**config.mk**
```make
export PLATFORM = asap7
export DESIGN_NAME = bcd_update_sequencer
export DESIGN_NICKNAME = d
export VERILOG_FILES = /design/src/rtl/bcd_update_sequencer.sv
export SDC_FILE = /design/constraint.sdc
export NUM_CORES = 1
export LEC_CHECK = 0
export ABC_AREA = 1
export BUFFER_PORTS_ARGS = -buffer_cell BUFx2_ASAP7_75t_R
export CAP_MARGIN = 20
export CORE_MARGIN = 2
export CORE_UTILIZATION = 60
export CORNER = BC
export DETAILED_ROUTE_END_ITERATION = 10
export PLACE_DENSITY = 0.78
export SYNTH_ARGS = -nofsm -noshare
export SYNTH_HDL_FRONTEND = slang
export SYNTH_SLANG_ARGS = --single-unit
```
**constraint.sdc**
```tcl
# times in ps, capacitances in fF
create_clock -name clock -period 250 [get_ports clock]
set_clock_uncertainty 10 [all_clocks]
set_input_delay 12.5 -clock clock [delete_from_list [all_inputs] [get_ports clock]]
set_output_delay 12.5 -clock clock [all_outputs]
set_load 5 [all_outputs]
```
**src/rtl/bcd_update_sequencer.sv**
```systemverilog
// bcd_update_sequencer
// Registered binary-to-BCD converter that sits between the CPU OUT port and
// the 7-segment scanner. It watches bin_in and starts a conversion when the
// value changes or a refresh is requested. The conversion is a serial
// shift-and-add-3 (double-dabble) that processes one bit per clock. The last
// finished result is held on bcd_out until the next done pulse.
// "force" is a reserved word in SystemVerilog, so the refresh request port is
// named force_req.
module bcd_update_sequencer #(
   parameter int WIDTH  = 8,
   parameter int DIGITS = 3
) (
   input  logic                  clock,
   input  logic                  nReset,
   input  logic [WIDTH-1:0]      bin_in,
   input  logic                  force_req,
   input  logic                  freeze,
   output logic [4*DIGITS-1:0]   bcd_out,
   output logic                  busy,
   output logic                  done
);

   localparam int BW = 4 * DIGITS;
   localparam int CW = (WIDTH > 1) ? $clog2(WIDTH) : 1;

   // The decimal range must cover the largest binary input, or the top digit
   // would silently overflow.
   localparam longint unsigned DEC_RANGE = 64'd10 ** DIGITS;
   localparam longint unsigned BIN_MAX   = (64'd1 << WIDTH) - 64'd1;

   if (DEC_RANGE <= BIN_MAX) begin : g_bad_digits
      $error("bcd_update_sequencer: DIGITS too small for WIDTH");
   end

   typedef enum logic [0:0] {
      IDLE  = 1'b0,
      SHIFT = 1'b1
   } state_t;

   state_t              state;
   logic [WIDTH-1:0]    shift_reg;
   logic [WIDTH-1:0]    last_bin;
   logic [BW-1:0]       acc;
   logic [CW-1:0]       count;
   logic                pending;

   logic [BW-1:0]       adj;
   logic [BW+WIDTH-1:0] cat_n;
   logic                start;

   // Per-digit add-3 correction. A digit of 5 or more becomes 8 or more, so
   // the following shift carries correctly into the next decade.
   for (genvar d = 0; d < DIGITS; d++) begin : g_digit
      assign adj[4*d +: 4] = (acc[4*d +: 4] >= 4'd5) ? acc[4*d +: 4] + 4'd3
                                                     : acc[4*d +: 4];
   end

   // One double-dabble step. The binary MSB moves into the BCD LSB.
   assign cat_n = {adj, shift_reg} << 1;

   // A refresh remembered in pending counts the same as a new request.
   // Freeze only gates the start, so requests still queue while frozen.
   assign start = !freeze && ((bin_in != last_bin) || force_req || pending);

   // Control FSM and datapath registers. All outputs are registered.
   always_ff @(posedge clock or negedge nReset) begin
      if (!nReset) begin
         state     <= IDLE;
         shift_reg <= '0;
         last_bin  <= '0;
         acc       <= '0;
         count     <= '0;
         pending   <= 1'b0;
         bcd_out   <= '0;
         busy      <= 1'b0;
         done      <= 1'b0;
      end else begin
         done <= 1'b0;
         case (state)
            IDLE: begin
               if (start) begin
                  shift_reg <= bin_in;
                  last_bin  <= bin_in;
                  acc       <= '0;
                  count     <= CW'(WIDTH - 1);
                  pending   <= 1'b0;
                  busy      <= 1'b1;
                  state     <= SHIFT;
               end else if (force_req) begin
                  // A refresh requested while frozen is held until release.
                  pending <= 1'b1;
               end
            end
            SHIFT: begin
               acc       <= cat_n[BW+WIDTH-1:WIDTH];
               shift_reg <= cat_n[WIDTH-1:0];
               count     <= count - 1'b1;
               if (force_req) pending <= 1'b1;
               if (count == '0) begin
                  // Only the complete result is published.
                  bcd_out <= cat_n[BW+WIDTH-1:WIDTH];
                  done    <= 1'b1;
                  busy    <= 1'b0;
                  state   <= IDLE;
               end
            end
            default: state <= IDLE;
         endcase
      end
   end

endmodule

```
==> results of run 1 <==
synth_stat cells (all sizes together):
cell type | instances | share of area (%)
XOR2 | 10 | 3.9
AND3 | 3 | 0.63
OR2 | 2 | 0.42
AOI21 | 2 | 0.56
AO21 | 27 | 5.7
OAI21 | 37 | 10
INV | 49 | 5.2
NAND3 | 18 | 7.3
OA21 | 3 | 0.74
NAND2 | 38 | 9.6
XNOR2 | 7 | 2.8
BUF | 13 | 3.0
AND2 | 9 | 1.9
DFFASRHQN | 47 | 43
TIEHI | 1 | 0.11
NOR2 | 23 | 4.9
per-stage QoR:
stage | utilization (%) | worst slack [ps]
detailed placement | 69.8 | 38.0
CTS | 73.6 | 33.8
global route | 73.6 | 25.5
floorplan | - | 42.7
global placement | 69.8 | 42.1
finish | 73.6 | 31.3
per-layer routing:
layer / part of all wire (%) / GRT usage (%) / vias to the layer above / wire [µm]
M1: - / - / 1030 / -
M2: 36 / 12.4 / 1423 / 235
M3: 50 / 11.0 / 126 / 324
M4: 9.9 / 1.63 / 19 / 64
M5: 3.7 / 1.48 / 0 / 24
M6: 0 / 0 / 0 / 0
M7: 0 / 0 / - / 0
power by group through the flow:
stage	Sequential, µW	Clock [µW]	Combinational [µW]
after floorplan	580	0	935
after global placement	590	0	1020
after detailed placement	593	0	1030
after CTS	584	162	1050
after global routing	593	170	1090
final	584	159	1040
worst paths after layout:
check | end | slack, ps | cells past startpoint
min | acc[9]$_DFFE_PN0P_ | -6 | 2
max | last_bin[0]$_DFFE_PN0P_ | 31 | 8
max reg2reg | last_bin[0]$_DFFE_PN0P_ | 31 | 8
min in group clock | last_bin[2]$_DFFE_PN0P_ | 3 | 5
max in group asynchronous | shift_reg[2]$_DFFE_PN0P_ | 196 | 2
min reg2reg | busy$_DFFE_PN0P_ | 29 | 1
cell families (layout without fill, tap and decap cells):
family | after synthesis | in the layout
simple gates | 93 | 93
compound gates | 69 | 69
buf+inv | 62 | 111
flops | 47 | 47
xor+xnor | 17 | 17
other cells | 1 | 47
timing repair:
action	CTS	global route
endpoints found under the hold margin	70	0
hold buffers	24	0
setup endpoints to repair	0	0
area by class of cell:
cell class,instances,area [µm²]
clock buffer,7,0.773
fill,340,17.6
inverter,49,2.14
multi-input combinational,179,20.2
sequential,47,17.8
tap,60,1.75
tie,47,2.06
timing repair buffer,55,4.16
==> impl_metrics.env, run 1 <==
export IMPL_status="finished with violations"
export IMPL_violations="negative hold slack"
export IMPL_wl_per_cell_um=1.46
export IMPL_drt_initial_drc_count=54
export IMPL_power_total_uw=1780
export IMPL_crit_chain="XNOR2x1 > NOR2x1 > NAND2x1 > NOR2x1 > AOI21x1 > BUFx6f > OAI21x1 > NAND2x1"
export IMPL_slowest_delay_ps=54
export IMPL_chipWidth_um=12.3
export IMPL_yosys_warnings=1
export IMPL_layout_common_cells="BUFx2 (54), INVx1 (49), DFFASRHQNx1 (47), TIEHIx1 (47), OAI21x1 (37)"
export IMPL_fp_coreArea_um2=66.5
export IMPL_start_util_pct=62.4
export IMPL_dpl_cell_count=413
export IMPL_globalplace_congestion=0.528
export IMPL_globalRouteOverflowTotal=0
export IMPL_rsz0062_at_grt="no"
export IMPL_relSlewSlack_pct=49.2
export IMPL_arrival_ps=235
export IMPL_cp_required_ps=267
export IMPL_routed_wl_um=648
export IMPL_clock_sinks=47
export IMPL_p_per_area_mw_per_mm2=36400
export IMPL_power_share_sequential_pct=32.8
export IMPL_grt_max_degree=48
export IMPL_switchingPower_uw=793
export IMPL_ir_drop_mv=8.34
export IMPL_timing_fmax_ghz=4.57
export IMPL_cp_buffers_inverters=1
export IMPL_antenna_cells=0
export IMPL_routed_via_density=5.85
export IMPL_synth_xor_area_share_pct=6.68
export IMPL_synthCells=289
export IMPL_synthSimpleGateAreaFrac_pct=24.6
export IMPL_worst_setup_path_type="reg -> reg"
export IMPL_layout_commonest_cell="BUFx2"
export IMPL_grt_usage_pct=5.44
export IMPL_fin_crit_ps=219
export IMPL_grt_pass1_wl_um=1110
export IMPL_synth_area_per_cell_um2=0.143
export IMPL_hold_viol_final=11
export IMPL_io_pins=26
export IMPL_numCtsBuffers=5
export IMPL_nNetsFinal=396
export IMPL_drc=0
export IMPL_ys_seq_area_share_pct=43.0
export IMPL_syn_area_um2=41.5
export IMPL_insertion_delay_ps=40
export IMPL_cts_tree="done"
export IMPL_top_regs="acc x12, bcd_out x12"
export IMPL_finalNonFillerCells=444
export IMPL_vias=2598
export IMPL_crit_family="flip-flops"
export IMPL_max_cap_violations=0
export IMPL_io_buffers=25
export IMPL_dr_pass1_iters=3
export IMPL_intPower_uw=987
export IMPL_whs_ps=-5.94
export IMPL_slew_viol_final=0
export IMPL_synth_compound_area_share_pct=17.4
export IMPL_finalCritPeriodShare_pct=87.5
export IMPL_postCtsSetupBuffers=0
export IMPL_critPathLaunchType="flop"
export IMPL_stdcell_area_um2=48.9
export IMPL_synth_fa_ha_area_share_pct=0
export IMPL_antenna_left=0
export IMPL_dp_hpwl_um=464
export IMPL_cp_max_fo=12
export IMPL_die_h_um=12.3
export IMPL_ys_seq_elements=47
export IMPL_dieArea_um2=152
export IMPL_yosys_cell_types_count=22
export IMPL_clk_path_buf_depth=2
export IMPL_clkTransAtPathRegs_ps=29
export IMPL_rows=30
export IMPL_dpl_cell_area_um2=46.4
export IMPL_leakage_uw=0.0233
export IMPL_final_setup_tns_ps=0
export IMPL_htree_num_levels=2
export IMPL_post_cts_resized=0
export IMPL_drive_gt1_share_pct=26.6
export IMPL_tightest_slew_ps=163
export IMPL_grt_pass1_vias=2382
export IMPL_crit_start="last_bin[3]$_DFFE_PN0P_"
export IMPL_setup_violations=0
export IMPL_p_clk_share_pct=8.9
export IMPL_pwr_share_comb_pct=58.3
export IMPL_swShare_pct=44.6
export IMPL_root_buffer="BUFx2"
export IMPL_min_delay_path_class="in -> async"
export IMPL_synth_comb_area_leader="simple AND/OR/NAND/NOR gates"
export IMPL_cp_end_kind="flop"
export IMPL_critical_path_slowest_cell="DFFASRHQNx1"
export IMPL_rr_startpoint="last_bin[3]$_DFFE_PN0P_"
export IMPL_syn_to_final_growth_pct=17.9
No activity file was read; power rests on OpenSTA's default activity.
==> inputs of run 2 (changes only) <==
clock period = 230 ps   (was 250 ps; I/O delays follow)
==> impl_metrics.env, run 2 (synthesis gave the netlist of run 1 again) <==
export IMPL_holdPathStages=5
export IMPL_timing_final_ws_setup_ps=19.3
export IMPL_grt_pass1_vias=2498
export IMPL_drt_initial_drc_count=49
export IMPL_relSlewSlack_pct=56.9
export IMPL_max_cap_violations=0
export IMPL_layout_commonest_cell="BUFx2"
export IMPL_fillers=343
export IMPL_drive_gt1_share_pct=27.3
export IMPL_globalRouteOverflowTotal=0
export IMPL_cp_buffers_inverters=1
export IMPL_ir_drop_mv=8.51
export IMPL_routed_via_density=5.80
export IMPL_grt_usage_pct=5.50
export IMPL_cp_depth=8
export IMPL_drc=0
export IMPL_slew_viol_final=0
export IMPL_cpMostUsedCell="NAND2x1"
export IMPL_globalplace_congestion=0.527
export IMPL_start_util_pct=62.4
export IMPL_top_regs="acc x12, bcd_out x12"
export IMPL_routed_wl_um=657
export IMPL_dp_hpwl_um=461
export IMPL_crit_start="last_bin[1]$_DFFE_PN0P_"
export IMPL_cts_tree="done"
export IMPL_dr_pass1_iters=3
export IMPL_drt_m2_wl_um=246
export IMPL_worst_setup_path_type="reg -> reg"
export IMPL_critical_path_slowest_cell="DFFASRHQNx1"
export IMPL_htree_num_levels=2
export IMPL_clk_path_buf_depth=2
export IMPL_fin_crit_ps=211
export IMPL_crit_family="flip-flops"
export IMPL_hold_viol_final=0
export IMPL_nNetsFinal=399
export IMPL_status="complete, no violations"
export IMPL_min_delay_start="bin_in[1]"
export IMPL_clkTransAtPathRegs_ps=33
export IMPL_vias=2600
export IMPL_timing_fmax_ghz=4.75
export IMPL_min_delay_path_class="in -> reg"
export IMPL_root_buffer="BUFx2"
export IMPL_insertion_delay_ps=42
export IMPL_p_per_area_mw_per_mm2=39500
export IMPL_cp_end_kind="flop"
export IMPL_antenna_left=0
export IMPL_crit_chain="XOR2x2 > NAND2x1 > NOR2x1 > NAND2x1 > OAI21x1 > BUFx3 > NAND3x1 > NAND2x2"
export IMPL_clock_sinks=47
export IMPL_chipWidth_um=12.3
export IMPL_cp_max_fo=17
export IMPL_post_cts_resized=0
export IMPL_layout_common_cells="BUFx2 (57), INVx1 (49), DFFASRHQNx1 (47), TIEHIx1 (47), OAI21x1 (37)"
export IMPL_dp_slack_ps=27.7
export IMPL_fp_coreArea_um2=66.5
export IMPL_io_pins=26
export IMPL_wl_m3_um=326
export IMPL_grt_max_degree=41
export IMPL_wl_per_cell_um=1.47
export IMPL_slowest_delay_ps=56
export IMPL_arrival_ps=228
export IMPL_leakage_uw=0.0238
export IMPL_die_h_um=12.3
export IMPL_antenna_cells=0
export IMPL_reg2reg_slack_ps=19
export IMPL_stdcell_area_um2=49.3
export IMPL_tightest_slew_ps=138
export IMPL_final_setup_tns_ps=0
export IMPL_rr_worst_depth=8
export IMPL_rows=30
export IMPL_finalCritPeriodShare_pct=91.6
export IMPL_multi_input_area_um2=20.2
export IMPL_cp_required_ps=248
export IMPL_dpl_cell_area_um2=46.5
export IMPL_wl_m4_um=56
export IMPL_setup_violations=0
export IMPL_syn_to_final_growth_pct=18.9
export IMPL_regArea_um2=17.8
export IMPL_dpl_cell_count=413
export IMPL_numCtsBuffers=5
export IMPL_grt_pass1_wl_um=1120
export IMPL_finalNonFillerCells=448
export IMPL_critPathLaunchType="flop"
export IMPL_io_buffers=25
export IMPL_dieArea_um2=152
export IMPL_rsz0062_at_grt="no"
export IMPL_rr_startpoint="last_bin[1]$_DFFE_PN0P_"
[run 2: worst register-to-register path, stage delays in order, from the launching register on]
cell and delay, ps:
DFFASRHQNx1 56, XOR2x2 29, NAND2x1 7, NOR2x1 9, NAND2x1 8, OAI21x1 12
BUFx3 35, NAND3x1 21, NAND2x2 10
[run 2: metrics by stage]
stage                     utilization [%]  power, µW  hold slack [ps]
after floorplan                         -       1650            -15.4
after global placement               69.9       1750             24.5
after detailed placement             69.9       1770             24.6
after CTS                            74.2       1960            0.819
after global routing                 74.2       2020            0.442
final                                74.2       1950             1.08
[run 2: area by class of cell]
class	count	share of cell area (%)
multi-input combinational	179	41.0
sequential	47	36.1
timing repair buffer	58	9.11
inverter	49	4.35
tie	47	4.17
tap	60	3.55
clock buffer	7	1.57
clock inverter	1	0.148
[run 2: what timing repair did]
| action | in CTS | in global routing |
|---|---|---|
| hold buffers | 27 | 0 |
| setup buffers | 0 | 0 |
| hold endpoints to repair | 67 | 0 |
[run 2: layer usage]
layer	vias to the layer above	GRT usage (%)	part of all wire, %
M4	22	1.58	8.5
M3	109	11.2	50
M1	1038	-	-
M7	-	0	0
M6	0	0	0
M2	1431	12.1	37
M5	0	1.86	4.3
[run 2: final timing paths]
path,to
min reg2reg,bcd_out[10]$_DFFE_PN0P_
min in group asynchronous,bcd_out[8]$_DFFE_PN0P_
max,shift_reg[2]$_DFFE_PN0P_
min,shift_reg[1]$_DFFE_PN0P_
max in group asynchronous,acc[9]$_DFFE_PN0P_
max reg2reg,shift_reg[2]$_DFFE_PN0P_
[run 2: report_power, final]
part / leakage (µW) / switching (µW) / internal, µW
sequential: 0.00533 / 130 / 505
combinational: 0.0178 / 640 / 492
clock: 0.000647 / 99.6 / 81.4
==> inputs of run 3 (changes only) <==
BUFFER_PORTS_ARGS = -buffer_cell BUFx4_ASAP7_75t_R   (was -buffer_cell BUFx2_ASAP7_75t_R)
GPL_ROUTABILITY_DRIVEN = 0   (was default)
==> impl_metrics.env, run 3 (synthesis gave the netlist of run 1 again) <==
export IMPL_chipWidth_um=12.3
export IMPL_final_setup_tns_ps=0
export IMPL_insertion_delay_ps=42
export IMPL_clk_path_buf_depth=2
export IMPL_power_share_sequential_pct=32.1
export IMPL_die_h_um=12.3
export IMPL_hold_viol_final=0
export IMPL_status="complete, no violations"
export IMPL_io_pins=26
export IMPL_vias=2629
export IMPL_clock_sinks=47
export IMPL_nNetsFinal=394
export IMPL_p_clk_share_pct=9.5
export IMPL_top_regs="acc x12, bcd_out x12"
export IMPL_min_delay_start="bin_in[1]"
export IMPL_rsz0062_at_grt="no"
export IMPL_routed_wl_um=656
export IMPL_cts_tree="done"
export IMPL_dr_pass1_iters=2
export IMPL_grt_pass1_wl_um=1150
export IMPL_grt_usage_pct=5.63
export IMPL_dieArea_um2=152
export IMPL_fin_crit_ps=205
export IMPL_globalRouteOverflowTotal=0
export IMPL_arrival_ps=225
export IMPL_leakage_uw=0.0243
export IMPL_antenna_left=0
export IMPL_grt_pass1_vias=2492
export IMPL_ir_drop_mv=8.53
export IMPL_wl_per_cell_um=1.48
export IMPL_drt_initial_drc_count=114
export IMPL_p_per_area_mw_per_mm2=39600
export IMPL_switchingPower_uw=874
export IMPL_layout_commonest_cell="INVx1"
export IMPL_drive_gt1_share_pct=26.4
export IMPL_cp_required_ps=250
export IMPL_utilization_pct=75.2
export IMPL_grt_max_degree=48
export IMPL_cp_max_fo=13
export IMPL_reg2reg_slack_ps=25
export IMPL_pwr_share_comb_pct=58.4
export IMPL_intPower_uw=1110
export IMPL_syn_to_final_growth_pct=20.5
export IMPL_root_buffer="BUFx2"
export IMPL_critPathLaunchType="flop"
export IMPL_relSlewSlack_pct=47.9
export IMPL_clkTransAtPathRegs_ps=32
export IMPL_cp_end_kind="flop"
export IMPL_tightest_slew_ps=167
export IMPL_max_cap_violations=0
export IMPL_worst_setup_path_type="reg -> reg"
export IMPL_fp_coreArea_um2=66.5
export IMPL_numCtsBuffers=5
export IMPL_swShare_pct=44.2
export IMPL_finalCritPeriodShare_pct=89.3
export IMPL_start_util_pct=62.4
export IMPL_rr_endpoint="state$_DFF_PN0_"
export IMPL_timing_fmax_ghz=4.87
export IMPL_min_delay_path_class="in -> reg"
export IMPL_rr_worst_depth=8
export IMPL_rows=30
export IMPL_crit_start="last_bin[3]$_DFFE_PN0P_"
export IMPL_routed_via_density=5.93
export IMPL_io_buffers=25
export IMPL_layout_common_cells="INVx1 (49), DFFASRHQNx1 (47), TIEHIx1 (47)"
export IMPL_antenna_cells=0
export IMPL_endpoint="state$_DFF_PN0_"
export IMPL_dp_hpwl_um=464
export IMPL_drc=0
export IMPL_htree_num_levels=2
export IMPL_setup_violations=0
export IMPL_rr_startpoint="last_bin[3]$_DFFE_PN0P_"
export IMPL_postCtsSetupBuffers=0
export IMPL_slew_viol_final=0
[run 3: worst min-delay path by stage]
stage,endpoint,cells after the start
2_1_floorplan,acc[0]$_DFFE_PN0P_,0
3_3_place_gp,bcd_out[11]$_DFFE_PN0P_,1
3_5_place_dp,bcd_out[9]$_DFFE_PN0P_,1
4_1_cts,shift_reg[5]$_DFFE_PN0P_,5
5_1_grt,shift_reg[3]$_DFFE_PN0P_,5
6_report,shift_reg[1]$_DFFE_PN0P_,5
[run 3: final cells by class]
cell class | count | area (µm²)
Sequential cell | 47 | 17.8
Timing Repair Buffer | 53 | 4.91
Clock buffer | 7 | 0.773
Tie cell | 47 | 2.06
Inverter | 49 | 2.14
Tap cell | 60 | 1.75
Clock inverter | 1 | 0.321
Fill cell | 336 | 16.5
Multi-Input combinational cell | 179 | 20.2
[run 3: metrics by stage]
step	total power (µW)	hold WS, ps	area, µm²	instances	worst slack, ps
2_1_floorplan	1650	-15.4	43.5	335	22.7
3_3_place_gp	1780	20.3	47.3	413	34.7
3_5_place_dp	1800	19.7	47.3	413	32.0
4_1_cts	1990	1.48	50.0	443	27.0
5_1_grt	2060	1.20	50.0	443	21.0
6_report	1980	3.44	50.0	443	24.6
[run 3: repair_timing]
action | 4_1_cts | 5_1_grt
hold buffers | 22 | 0
hold endpoints to repair | 64 | 0
gates resized for setup | 0 | 0
setup endpoints to repair | 0 | 0
[run 3: layer usage]
layer / vias up / part of all wire [%] / routed length [µm] / GRT usage [%]
M1: 1029 / - / - / -
M2: 1457 / 37 / 240 / 12.8
M3: 123 / 51 / 333 / 11.2
M4: 20 / 8.7 / 57 / 1.68
M5: 0 / 3.5 / 23 / 1.67
M6: 0 / 0 / 0 / 0
M7: - / 0 / 0 / 0
[run 3: critical path: stages, from the launching register on]
cell and delay (ps):
DFFASRHQNx1 56, XOR2x2 26, NAND2x1 10, NOR2x1 10
NAND2x1 10, OAI21x1 12, NAND2x1 10, BUFx3 27
AND2x2 18
[run 3: power groups by stage]
stage	sequential [µW]	combinational [µW]	clock, µW
floorplan	631	1020	0
global placement	642	1140	0
detailed placement	645	1150	0
CTS	636	1160	191
global route	646	1220	199
finish	635	1160	187
